[src/rtl/cache_pkg.sv]
// Shared constants, address field helpers and the fill FSM state type
// for the cache refill engine.
package cache_pkg;

  localparam int ADDR_W    = 16;
  localparam int DATA_W    = 16;
  localparam int SET_BITS  = 6;
  localparam int WORD_BITS = 3;
  localparam int TAG_W     = 6;

  // Bit positions of the address fields (byte address, 16-bit words)
  localparam int WORD_LSB = 1;
  localparam int SET_LSB  = WORD_LSB + WORD_BITS;
  localparam int TAG_LSB  = SET_LSB + SET_BITS;

  // Clears the byte/word offset so a fill always starts at word 0
  localparam logic [ADDR_W-1:0] BLOCK_MASK = ~(ADDR_W'((1 << SET_LSB) - 1));

  typedef enum logic [1:0] {
    IDLE  = 2'd0,
    FILL  = 2'd1,
    TAGWR = 2'd2,
    DONE  = 2'd3
  } fill_state_t;

  function automatic logic [SET_BITS-1:0] get_set(input logic [ADDR_W-1:0] addr);
    return addr[SET_LSB +: SET_BITS];
  endfunction

  function automatic logic [TAG_W-1:0] get_tag(input logic [ADDR_W-1:0] addr);
    return addr[TAG_LSB +: TAG_W];
  endfunction

  function automatic logic [WORD_BITS-1:0] get_word(input logic [ADDR_W-1:0] addr);
    return addr[WORD_LSB +: WORD_BITS];
  endfunction

endpackage

[src/rtl/cache_fill_engine_onehot_dec.sv]
// Binary to one-hot decoder with an enable; all zeros when disabled.
module onehot_dec #(
  parameter int N = 3
) (
  input  logic [N-1:0]      bin,
  input  logic              en,
  output logic [(2**N)-1:0] onehot
);

  // Decode the binary index into a single asserted bit when enabled
  always_comb begin
    onehot = '0;
    if (en) begin
      onehot[bin] = 1'b1;
    end else begin
      onehot = '0;
    end
  end

endmodule

[src/rtl/cache_fill_engine.sv]
// Miss-refill writer: issues 8 pipelined word reads for the missing block,
// writes each returned word into the victim way of the data array, then
// writes the tag/valid entry and pulses fill_done.
module cache_fill_engine
  import cache_pkg::*;
(
  input  logic                    clk,
  input  logic                    rst,
  input  logic                    miss,
  input  logic [ADDR_W-1:0]       miss_addr,
  input  logic                    victim_way,
  output logic                    mem_en,
  output logic [ADDR_W-1:0]       mem_addr,
  input  logic                    mem_valid,
  input  logic [DATA_W-1:0]       mem_data,
  output logic [DATA_W-1:0]       arr_din,
  output logic                    arr_wen0,
  output logic                    arr_wen1,
  output logic [(2**SET_BITS)-1:0]  arr_blk_en,
  output logic [(2**WORD_BITS)-1:0] arr_word_en,
  output logic [1:0]              tag_wen,
  output logic [TAG_W-1:0]        tag_out,
  output logic                    busy,
  output logic                    fill_done
);

  fill_state_t           state;
  fill_state_t           state_nxt;
  logic [ADDR_W-1:0]     base_addr;
  logic [SET_BITS-1:0]   set_idx;
  logic [TAG_W-1:0]      tag_lat;
  logic                  way_lat;
  logic [WORD_BITS-1:0]  iss_cnt;
  logic                  iss_done;
  logic [WORD_BITS-1:0]  rcv_cnt;

  // Issue side runs for 8 cycles unconditionally; receive side only counts valids
  logic issue_act;
  logic wr_act;
  logic [ADDR_W-1:0] addr_step;

  assign issue_act = (state == FILL) && !iss_done;
  assign wr_act    = (state == FILL) && mem_valid;
  assign addr_step = {{(ADDR_W-WORD_BITS-1){1'b0}}, iss_cnt, 1'b0};

  // State register
  always_ff @(posedge clk or negedge rst) begin
    if (!rst) begin
      state <= IDLE;
    end else begin
      state <= state_nxt;
    end
  end

  // Next-state logic
  always_comb begin
    state_nxt = state;
    case (state)
      IDLE:    state_nxt = miss ? FILL : IDLE;
      FILL:    state_nxt = (wr_act && (rcv_cnt == 3'd7)) ? TAGWR : FILL;
      TAGWR:   state_nxt = DONE;
      DONE:    state_nxt = IDLE;
      default: state_nxt = IDLE;
    endcase
  end

  // Request latch and issue/receive counters
  always_ff @(posedge clk or negedge rst) begin
    if (!rst) begin
      base_addr <= '0;
      set_idx   <= '0;
      tag_lat   <= '0;
      way_lat   <= 1'b0;
      iss_cnt   <= 3'd0;
      iss_done  <= 1'b0;
      rcv_cnt   <= 3'd0;
    end else if (state == IDLE) begin
      if (miss) begin
        base_addr <= miss_addr & BLOCK_MASK;
        set_idx   <= get_set(miss_addr);
        tag_lat   <= get_tag(miss_addr);
        way_lat   <= victim_way;
      end
      iss_cnt  <= 3'd0;
      iss_done <= 1'b0;
      rcv_cnt  <= 3'd0;
    end else if (state == FILL) begin
      if (issue_act) begin
        iss_cnt <= iss_cnt + 3'd1;
        if (iss_cnt == 3'd7) begin
          iss_done <= 1'b1;
        end
      end
      if (wr_act) begin
        rcv_cnt <= rcv_cnt + 3'd1;
      end
    end
  end

  // Output decode: memory requests, array write strobes, tag write, status
  always_comb begin
    mem_en    = 1'b0;
    mem_addr  = '0;
    arr_din   = '0;
    arr_wen0  = 1'b0;
    arr_wen1  = 1'b0;
    tag_wen   = 2'b00;
    tag_out   = '0;
    busy      = 1'b0;
    fill_done = 1'b0;
    case (state)
      IDLE: begin
        busy = 1'b0;
      end
      FILL: begin
        busy   = 1'b1;
        mem_en = issue_act;
        if (issue_act) begin
          mem_addr = base_addr + addr_step;
        end else begin
          mem_addr = '0;
        end
        if (wr_act) begin
          arr_din  = mem_data;
          arr_wen0 = ~way_lat;
          arr_wen1 = way_lat;
        end else begin
          arr_din  = '0;
          arr_wen0 = 1'b0;
          arr_wen1 = 1'b0;
        end
      end
      TAGWR: begin
        busy    = 1'b1;
        tag_wen = way_lat ? 2'b10 : 2'b01;
        tag_out = tag_lat;
      end
      DONE: begin
        fill_done = 1'b1;
      end
      default: begin
        busy = 1'b0;
      end
    endcase
  end

  onehot_dec #(.N(SET_BITS)) u_blk_dec (
    .bin    (set_idx),
    .en     (wr_act),
    .onehot (arr_blk_en)
  );

  onehot_dec #(.N(WORD_BITS)) u_word_dec (
    .bin    (rcv_cnt),
    .en     (wr_act),
    .onehot (arr_word_en)
  );

endmodule
[config.mk]
export PLATFORM = ihp-sg13g2
export DESIGN_NAME = cache_fill_engine
export DESIGN_NICKNAME = d
export VERILOG_FILES = /design/src/rtl/cache_pkg.sv /design/src/rtl/cache_fill_engine_onehot_dec.sv /design/src/rtl/cache_fill_engine.sv
export SDC_FILE = /design/constraint.sdc
export NUM_CORES = 1
export LEC_CHECK = 0
export BUFFER_PORTS_ARGS = -buffer_cell sg13g2_buf_1
export CORE_MARGIN = 20
export CORE_UTILIZATION = 40
export DETAILED_ROUTE_END_ITERATION = 10
export PLACE_DENSITY_LB_ADDON = 0.2
export RECOVER_POWER = 100
export SLEW_MARGIN = 20
export SYNTH_ARGS = -nofsm -noshare
export SYNTH_HDL_FRONTEND = slang
export SYNTH_SLANG_ARGS = --single-unit
[constraint.sdc]
create_clock -name clk -period 1.3 [get_ports clk]
set_input_delay 0.065 -clock clk [delete_from_list [all_inputs] [get_ports clk]]
set_output_delay 0.065 -clock clk [all_outputs]
set_load 0.005 [all_outputs]
Word-level counts from Yosys, hierarchy flattened
Cells that the tools add are included.
{"block": "classes", "n_addsub": 3, "n_lt_le_gt_ge": 4, "eq_ne": 5, "mux": 33, "n_bitwise": 1, "n_reduce_logical": 16}
{"op": "$mux W16", "count": 4}
{"op": "$mux W64", "count": 1}
{"op": "$mux W3", "count": 6}
{"op": "$add A16 B4 Y16", "count": 1}
{"op": "$mux W1", "count": 14}
{"op": "$mux W8", "count": 1}
{"op": "$pmux W2 S4", "count": 1}
{"op": "$reduce_bool A2 Y1", "count": 4}
{"op": "$lt A6 B7 Y1 const B", "count": 1}
{"op": "$add A3 B1 Y3 const B", "count": 2}
{"op": "$demux W1 S6", "count": 1}
{"op": "$eq A3 B3 Y1 const B", "count": 2}
{"op": "$ge A6 B1 Y1 const B", "count": 1}
{"op": "$mux W2", "count": 3}
{"op": "$mux W6", "count": 1}
{"op": "$reduce_and A2 Y1", "count": 3}
{"op": "$logic_and A1 B1 Y1", "count": 5}
{"op": "$eq A2 B2 Y1 const B", "count": 2}
{"op": "$lt A3 B4 Y1 const B", "count": 1}
{"op": "$demux W1 S3", "count": 1}
{"op": "$ge A3 B1 Y1 const B", "count": 1}
{"op": "$reduce_and A3 Y1", "count": 1}
{"op": "$eq A2 B1 Y1 const B", "count": 1}
{"op": "$logic_not A2 Y1", "count": 1}
{"op": "3 further kinds", "count": 3}
{"block": "totals", "ff_bits": 34, "in_bits": 37, "output_inout_bits": 117}

Logic depth before layout (Yosys ltp)
{"block": "logic_depth", "depth_word": 5, "mapped_depth": 6, "depth_no_buf": 3}

Hierarchy
From an unflattened synthesis, not the netlist that was laid out.
{"block": "unflattened", "hier_cells": 245, "hier_area_um2": 3380.2}
{"module": "cache_fill_engine", "instances": 1, "cells_each": 133, "area_each_um2": 2233.5, "seq_area_each_um2": 1077.8}
{"module": "onehot_dec at u_blk_dec", "instances": 1, "cells_each": 99, "area_each_um2": 1027.0, "seq_area_each_um2": 0.0}
{"module": "onehot_dec at u_word_dec", "instances": 1, "cells_each": 13, "area_each_um2": 119.8, "seq_area_each_um2": 0.0}

Worst setup path before layout
No wires, ideal clock.
{"block": "synth_path", "path_kind": "reg-to-output", "from": "register state[0]", "to": "output arr_blk_en[15]", "arrival_time_ps": 808, "t_required_ps": 1235, "slack_ps": 427, "stages_incl_launch_ff": 7, "cell_sequence": "dfrbpq_1 buf_16 nand3b_1 buf_4 or3_1 buf_4 nor2_2"}
{"block": "synth_between", "elab_chain_cells": 3}
{"element": "from (decl)", "line_no": "cache_fill_engine.sv:27", "rtl": "fill_state_t state;"}
{"element": "from (signal assigned)", "line_no": "cache_fill_engine.sv:51", "rtl": "state <= state_nxt;"}
{"element": "$eq A2 B1 Y1", "line_no": "cache_fill_engine.sv:43", "rtl": "assign wr_act = (state == FILL) && mem_valid;"}
{"element": "$logic_and A1 B1 Y1", "line_no": "cache_fill_engine.sv:43"}
{"element": "$mux W64", "line_no": "cache_fill_engine_onehot_dec.sv:13", "rtl": "if (en) begin"}
{"element": "to (decl)", "line_no": "cache_fill_engine.sv:19", "rtl": "output logic [(2**SET_BITS)-1:0] arr_blk_en,"}
Every way passes these cells.

Worst setup path after layout
{"block": "layout_path", "from": "register state[1]", "to": "output mem_addr[13]"}
{"block": "layout_between", "elab_chain_cells": 4}
{"element": "$eq A2 B1 Y1 *", "line_no": "cache_fill_engine.sv:42, cache_fill_engine.sv:111"}
{"element": "$logic_and A1 B1 Y1", "line_no": "cache_fill_engine.sv:42", "rtl": "assign issue_act = (state == FILL) && !iss_done;"}
{"element": "$mux W16", "line_no": "cache_fill_engine.sv:118", "rtl": "if (issue_act) begin"}
{"element": "$mux W16 *", "line_no": "cache_fill_engine.sv:111", "rtl": "case (state)"}
{"element": "to (decl)", "line_no": "cache_fill_engine.sv:13", "rtl": "output logic [ADDR_W-1:0] mem_addr,"}
Every way passes the cells marked *; elsewhere a longest branch is shown, timed or not.

==> results.sh <==
export IMPL_io_buffers=148
export IMPL_ir_drop_uv=5963
export IMPL_cp_slowest_cell="dfrbpq_1"
export IMPL_die_height_um=129.4
export IMPL_postLayoutCoreUtil_pct=57.94
export IMPL_synthXorXnorAreaFrac_pct=0
export IMPL_synth_cell_type_count=28
export IMPL_maxCapViolCount=0
export IMPL_post_drt_wl_per_cell_um=24.78
export IMPL_skew_ns=0.001109
export IMPL_final_nets=436
export IMPL_arrival_ns=1.15
export IMPL_cts_buffer_depth=2
export IMPL_io_pins=154
export IMPL_clock_latency_ns=0.19
export IMPL_min_from="miss_addr[11]"
export IMPL_syn2layout_area_growth_pct=33.98
export IMPL_routed_via_density=5.030
export IMPL_cts_root_buf="buf_4"
export IMPL_core_um2=7385
export IMPL_crit_type="reg -> out"
export IMPL_drv_slew=0
export IMPL_via_count=2007
export IMPL_drive_above_1_share_pct=6.516
export IMPL_hold_class="in -> reg"
export IMPL_nWellTaps=0
export IMPL_reg2regPathDepth=5
export IMPL_p_total_mw=3.355
export IMPL_drt_iter0_drc=93
export IMPL_grt_total_usage_pct=7.560
export IMPL_synth_mux_area_share_pct=8.523
export IMPL_regArea_um2=1080
export IMPL_cts_made_buffers=5
export IMPL_cts_tree="done"
export IMPL_multi_input_area_um2=1787
export IMPL_dpl_hpwl_um=8262
export IMPL_critPathTopFamily="buffers and inverters"
export IMPL_p_leak_nw=207.9
export IMPL_cp_max_fo=8
export IMPL_die_area_um2=16730
export IMPL_power_density_nw_per_um2=784.2
export IMPL_timing_rr_start="state[1]"
export IMPL_drv_fanout=0
export IMPL_synth_compound_area_share_pct=2.670
export IMPL_slowest_delay_ns=0.23
export IMPL_synthSimpleGateAreaFrac_pct=45.40
export IMPL_grt_pass1_vias=2002
export IMPL_setup_viol=0
export IMPL_synth_area_per_cell_um2=13.31
export IMPL_relSlewSlack_pct=86.53
export IMPL_clkTransAtPathRegs_ns=0.04
export IMPL_reg2reg_to="set_idx[3]"
export IMPL_min_period_over_period_pct=93.84
export IMPL_syn_nets=277
export IMPL_finalHoldViolCount=0
export IMPL_place_ws_ns=0.1687
export IMPL_hold_buffers=0
export IMPL_num_rows=22
export IMPL_max_freq_mhz=819.7
export IMPL_cp_cell_sequence="buf_2 > nand2b_2 > nor2_2 > buf_1 > and2_1 > buf_1"
export IMPL_yosysSeqAreaShare_pct=33.75
export IMPL_grt_antenna_before_repair=0
export IMPL_crit_top_cell="buf_1"
export IMPL_cp_end_kind="output port"
export IMPL_setup_tns_ns=0
export IMPL_routed_wl_um=9887
export IMPL_netlist_instances=240
export IMPL_first_pass_iters=4
export IMPL_worst_r2r_setup_slack_ns=0.21
export IMPL_min_period_ns=1.220
export IMPL_cp_num_buf_inv=3
export IMPL_grt_pass1_wl_um=13770
export IMPL_setup_ws_ns=0.08004
export IMPL_syn_area_um2=3193
export IMPL_min_path_cells=2
export IMPL_synth_ff_type="dfrbpq_1"
export IMPL_synth_seq_cells=22
export IMPL_n_antenna_cell=0
export IMPL_gr_total_overflow=0
export IMPL_grt_max_degree=9
export IMPL_nFillCells=441
export IMPL_crit_required_ns=1.24
export IMPL_final_antenna_net_count=0
export IMPL_drc=0
export IMPL_outcome="completed"
export IMPL_start_util_pct=43.24
export IMPL_synth_comb_area_leader="simple AND/OR/NAND/NOR gates"
export IMPL_startpoint_type="flip-flop"
export IMPL_hold_end="tag_lat[1]"
export IMPL_die_w_um=129.4
export IMPL_cts_htree_levels=2
export IMPL_cts_sinks=22
export IMPL_place_congestion=0.5544
export IMPL_synth_warnings=1
export IMPL_worst_pin_slew_ns=0.3378
==> cells by family (layout without fill, tap and decap cells) <==
family,Yosys count,in the layout
and+or+nand+nor,165,165
AOI/OAI and AO/OA,9,9
other,1,1
muxes,15,15
buffers and inverters,28,187
DFF,22,22
==> worst register-to-register path, stage delays in order, from the launching register on <==
cell      delay, ns
dfrbpq_1       0.23
buf_2          0.14
nor2_1         0.12
nand2_2        0.19
buf_4          0.15
mux2_1         0.14
==> power by group <==
group / switching, mW / internal, mW
clock network: 0.154 / 0.146
registers: 0.237 / 1.35
logic: 0.768 / 0.704
total: 1.16 / 2.20
==> cell usage in the layout (no fill, tap or decap) <==
| cell | count |
|---|---|
| or3_2 | 1 |
| nand4_1 | 8 |
| nor3_2 | 1 |
| nor3_1 | 4 |
| nand3b_1 | 4 |
| tielo | 1 |
| nand3_1 | 5 |
| buf_2 | 11 |
| and2_1 | 39 |
| nor2_2 | 2 |
| nor2b_2 | 1 |
| mux2_1 | 15 |
| nand2b_1 | 3 |
| buf_4 | 6 |
| or3_1 | 2 |
| nand2b_2 | 1 |
| dfrbpq_1 | 21 |
| and2_2 | 1 |
| nor2b_1 | 5 |
| buf_1 | 161 |
| or2_1 | 2 |
| inv_1 | 9 |
| dfrbpq_2 | 1 |
| nor2_1 | 70 |
| nand2_1 | 9 |
| a21oi_1 | 3 |
| o21ai_1 | 5 |
| a21o_1 | 1 |
| nand2_2 | 1 |
| nor4_1 | 6 |
==> timing repair <==
item                       CTS  global route
gates cloned                 0             0
pin swaps                    1             0
setup endpoints to repair   39            85
setup buffers                4             0
gates resized for setup      0            12
==> area by class of cell <==
type	count	share of cell area, %
clock buffers	5	1.696
clock inverters	2	0.2545
inverters	7	0.8906
multi-input cells	189	41.77
flip-flops and latches	22	25.23
tie cells	1	0.1696
repair buffers	173	29.98
==> synthesized netlist by cell type (5+ instances only) <==
master	n	area share, %
and2_1	40	11
buf_1	13	3.0
dfrbpq_1	22	34
inv_1	7	1.2
mux2_1	15	8.5
nand2_1	9	2.0
nand3_1	5	1.4
nand4_1	8	2.7
nor2_1	62	14
nor2_2	10	3.4
nor2b_1	5	1.4
nor4_1	6	2.0
o21ai_1	5	1.4
==> worst max-delay path by stage <==
| stage | startpoint | endpoint | slack, ns | cells past startpoint |
|---|---|---|---|---|
| 4_1_cts | state[0] | arr_blk_en[53] | 0.01 | 6 |
| 2_1_floorplan | state[0] | arr_blk_en[15] | 0.43 | 6 |
| 5_1_grt | state[0] | arr_blk_en[25] | -0.02 | 6 |
| 6_report | state[1] | mem_addr[13] | 0.08 | 6 |
| 3_5_place_dp | state[0] | arr_blk_en[53] | 0.17 | 6 |
| 3_3_place_gp | state[0] | mem_addr[6] | 0.18 | 6 |
==> through the flow <==
step / hold WS [ns] / instances / cell area [um^2]
finish: 0.05315 / 399 / 4278
global route: 0.04593 / 399 / 4278
CTS: 0.04914 / 399 / 4284
detailed placement: 0.2564 / 388 / 4169
global placement: 0.2551 / 388 / 4169
floorplan: 0.1620 / 240 / 3193
==> state kept, by name (all words and copies together) (netlist names) <==
signal	cells
iss_done	1
iss_cnt	3
way_lat	1
base_addr	1
tag_lat	6
rcv_cnt	3
set_idx	5
state	2
==> layer usage <==
| metal | GRT usage, % | routed length, um |
|---|---|---|
| Metal2 | 17.80 | 4644 |
| Metal3 | 12.97 | 5156 |
| Metal4 | 0 | 85 |
| Metal5 | 0 | 0 |
(Power assumes the default switching activity.)
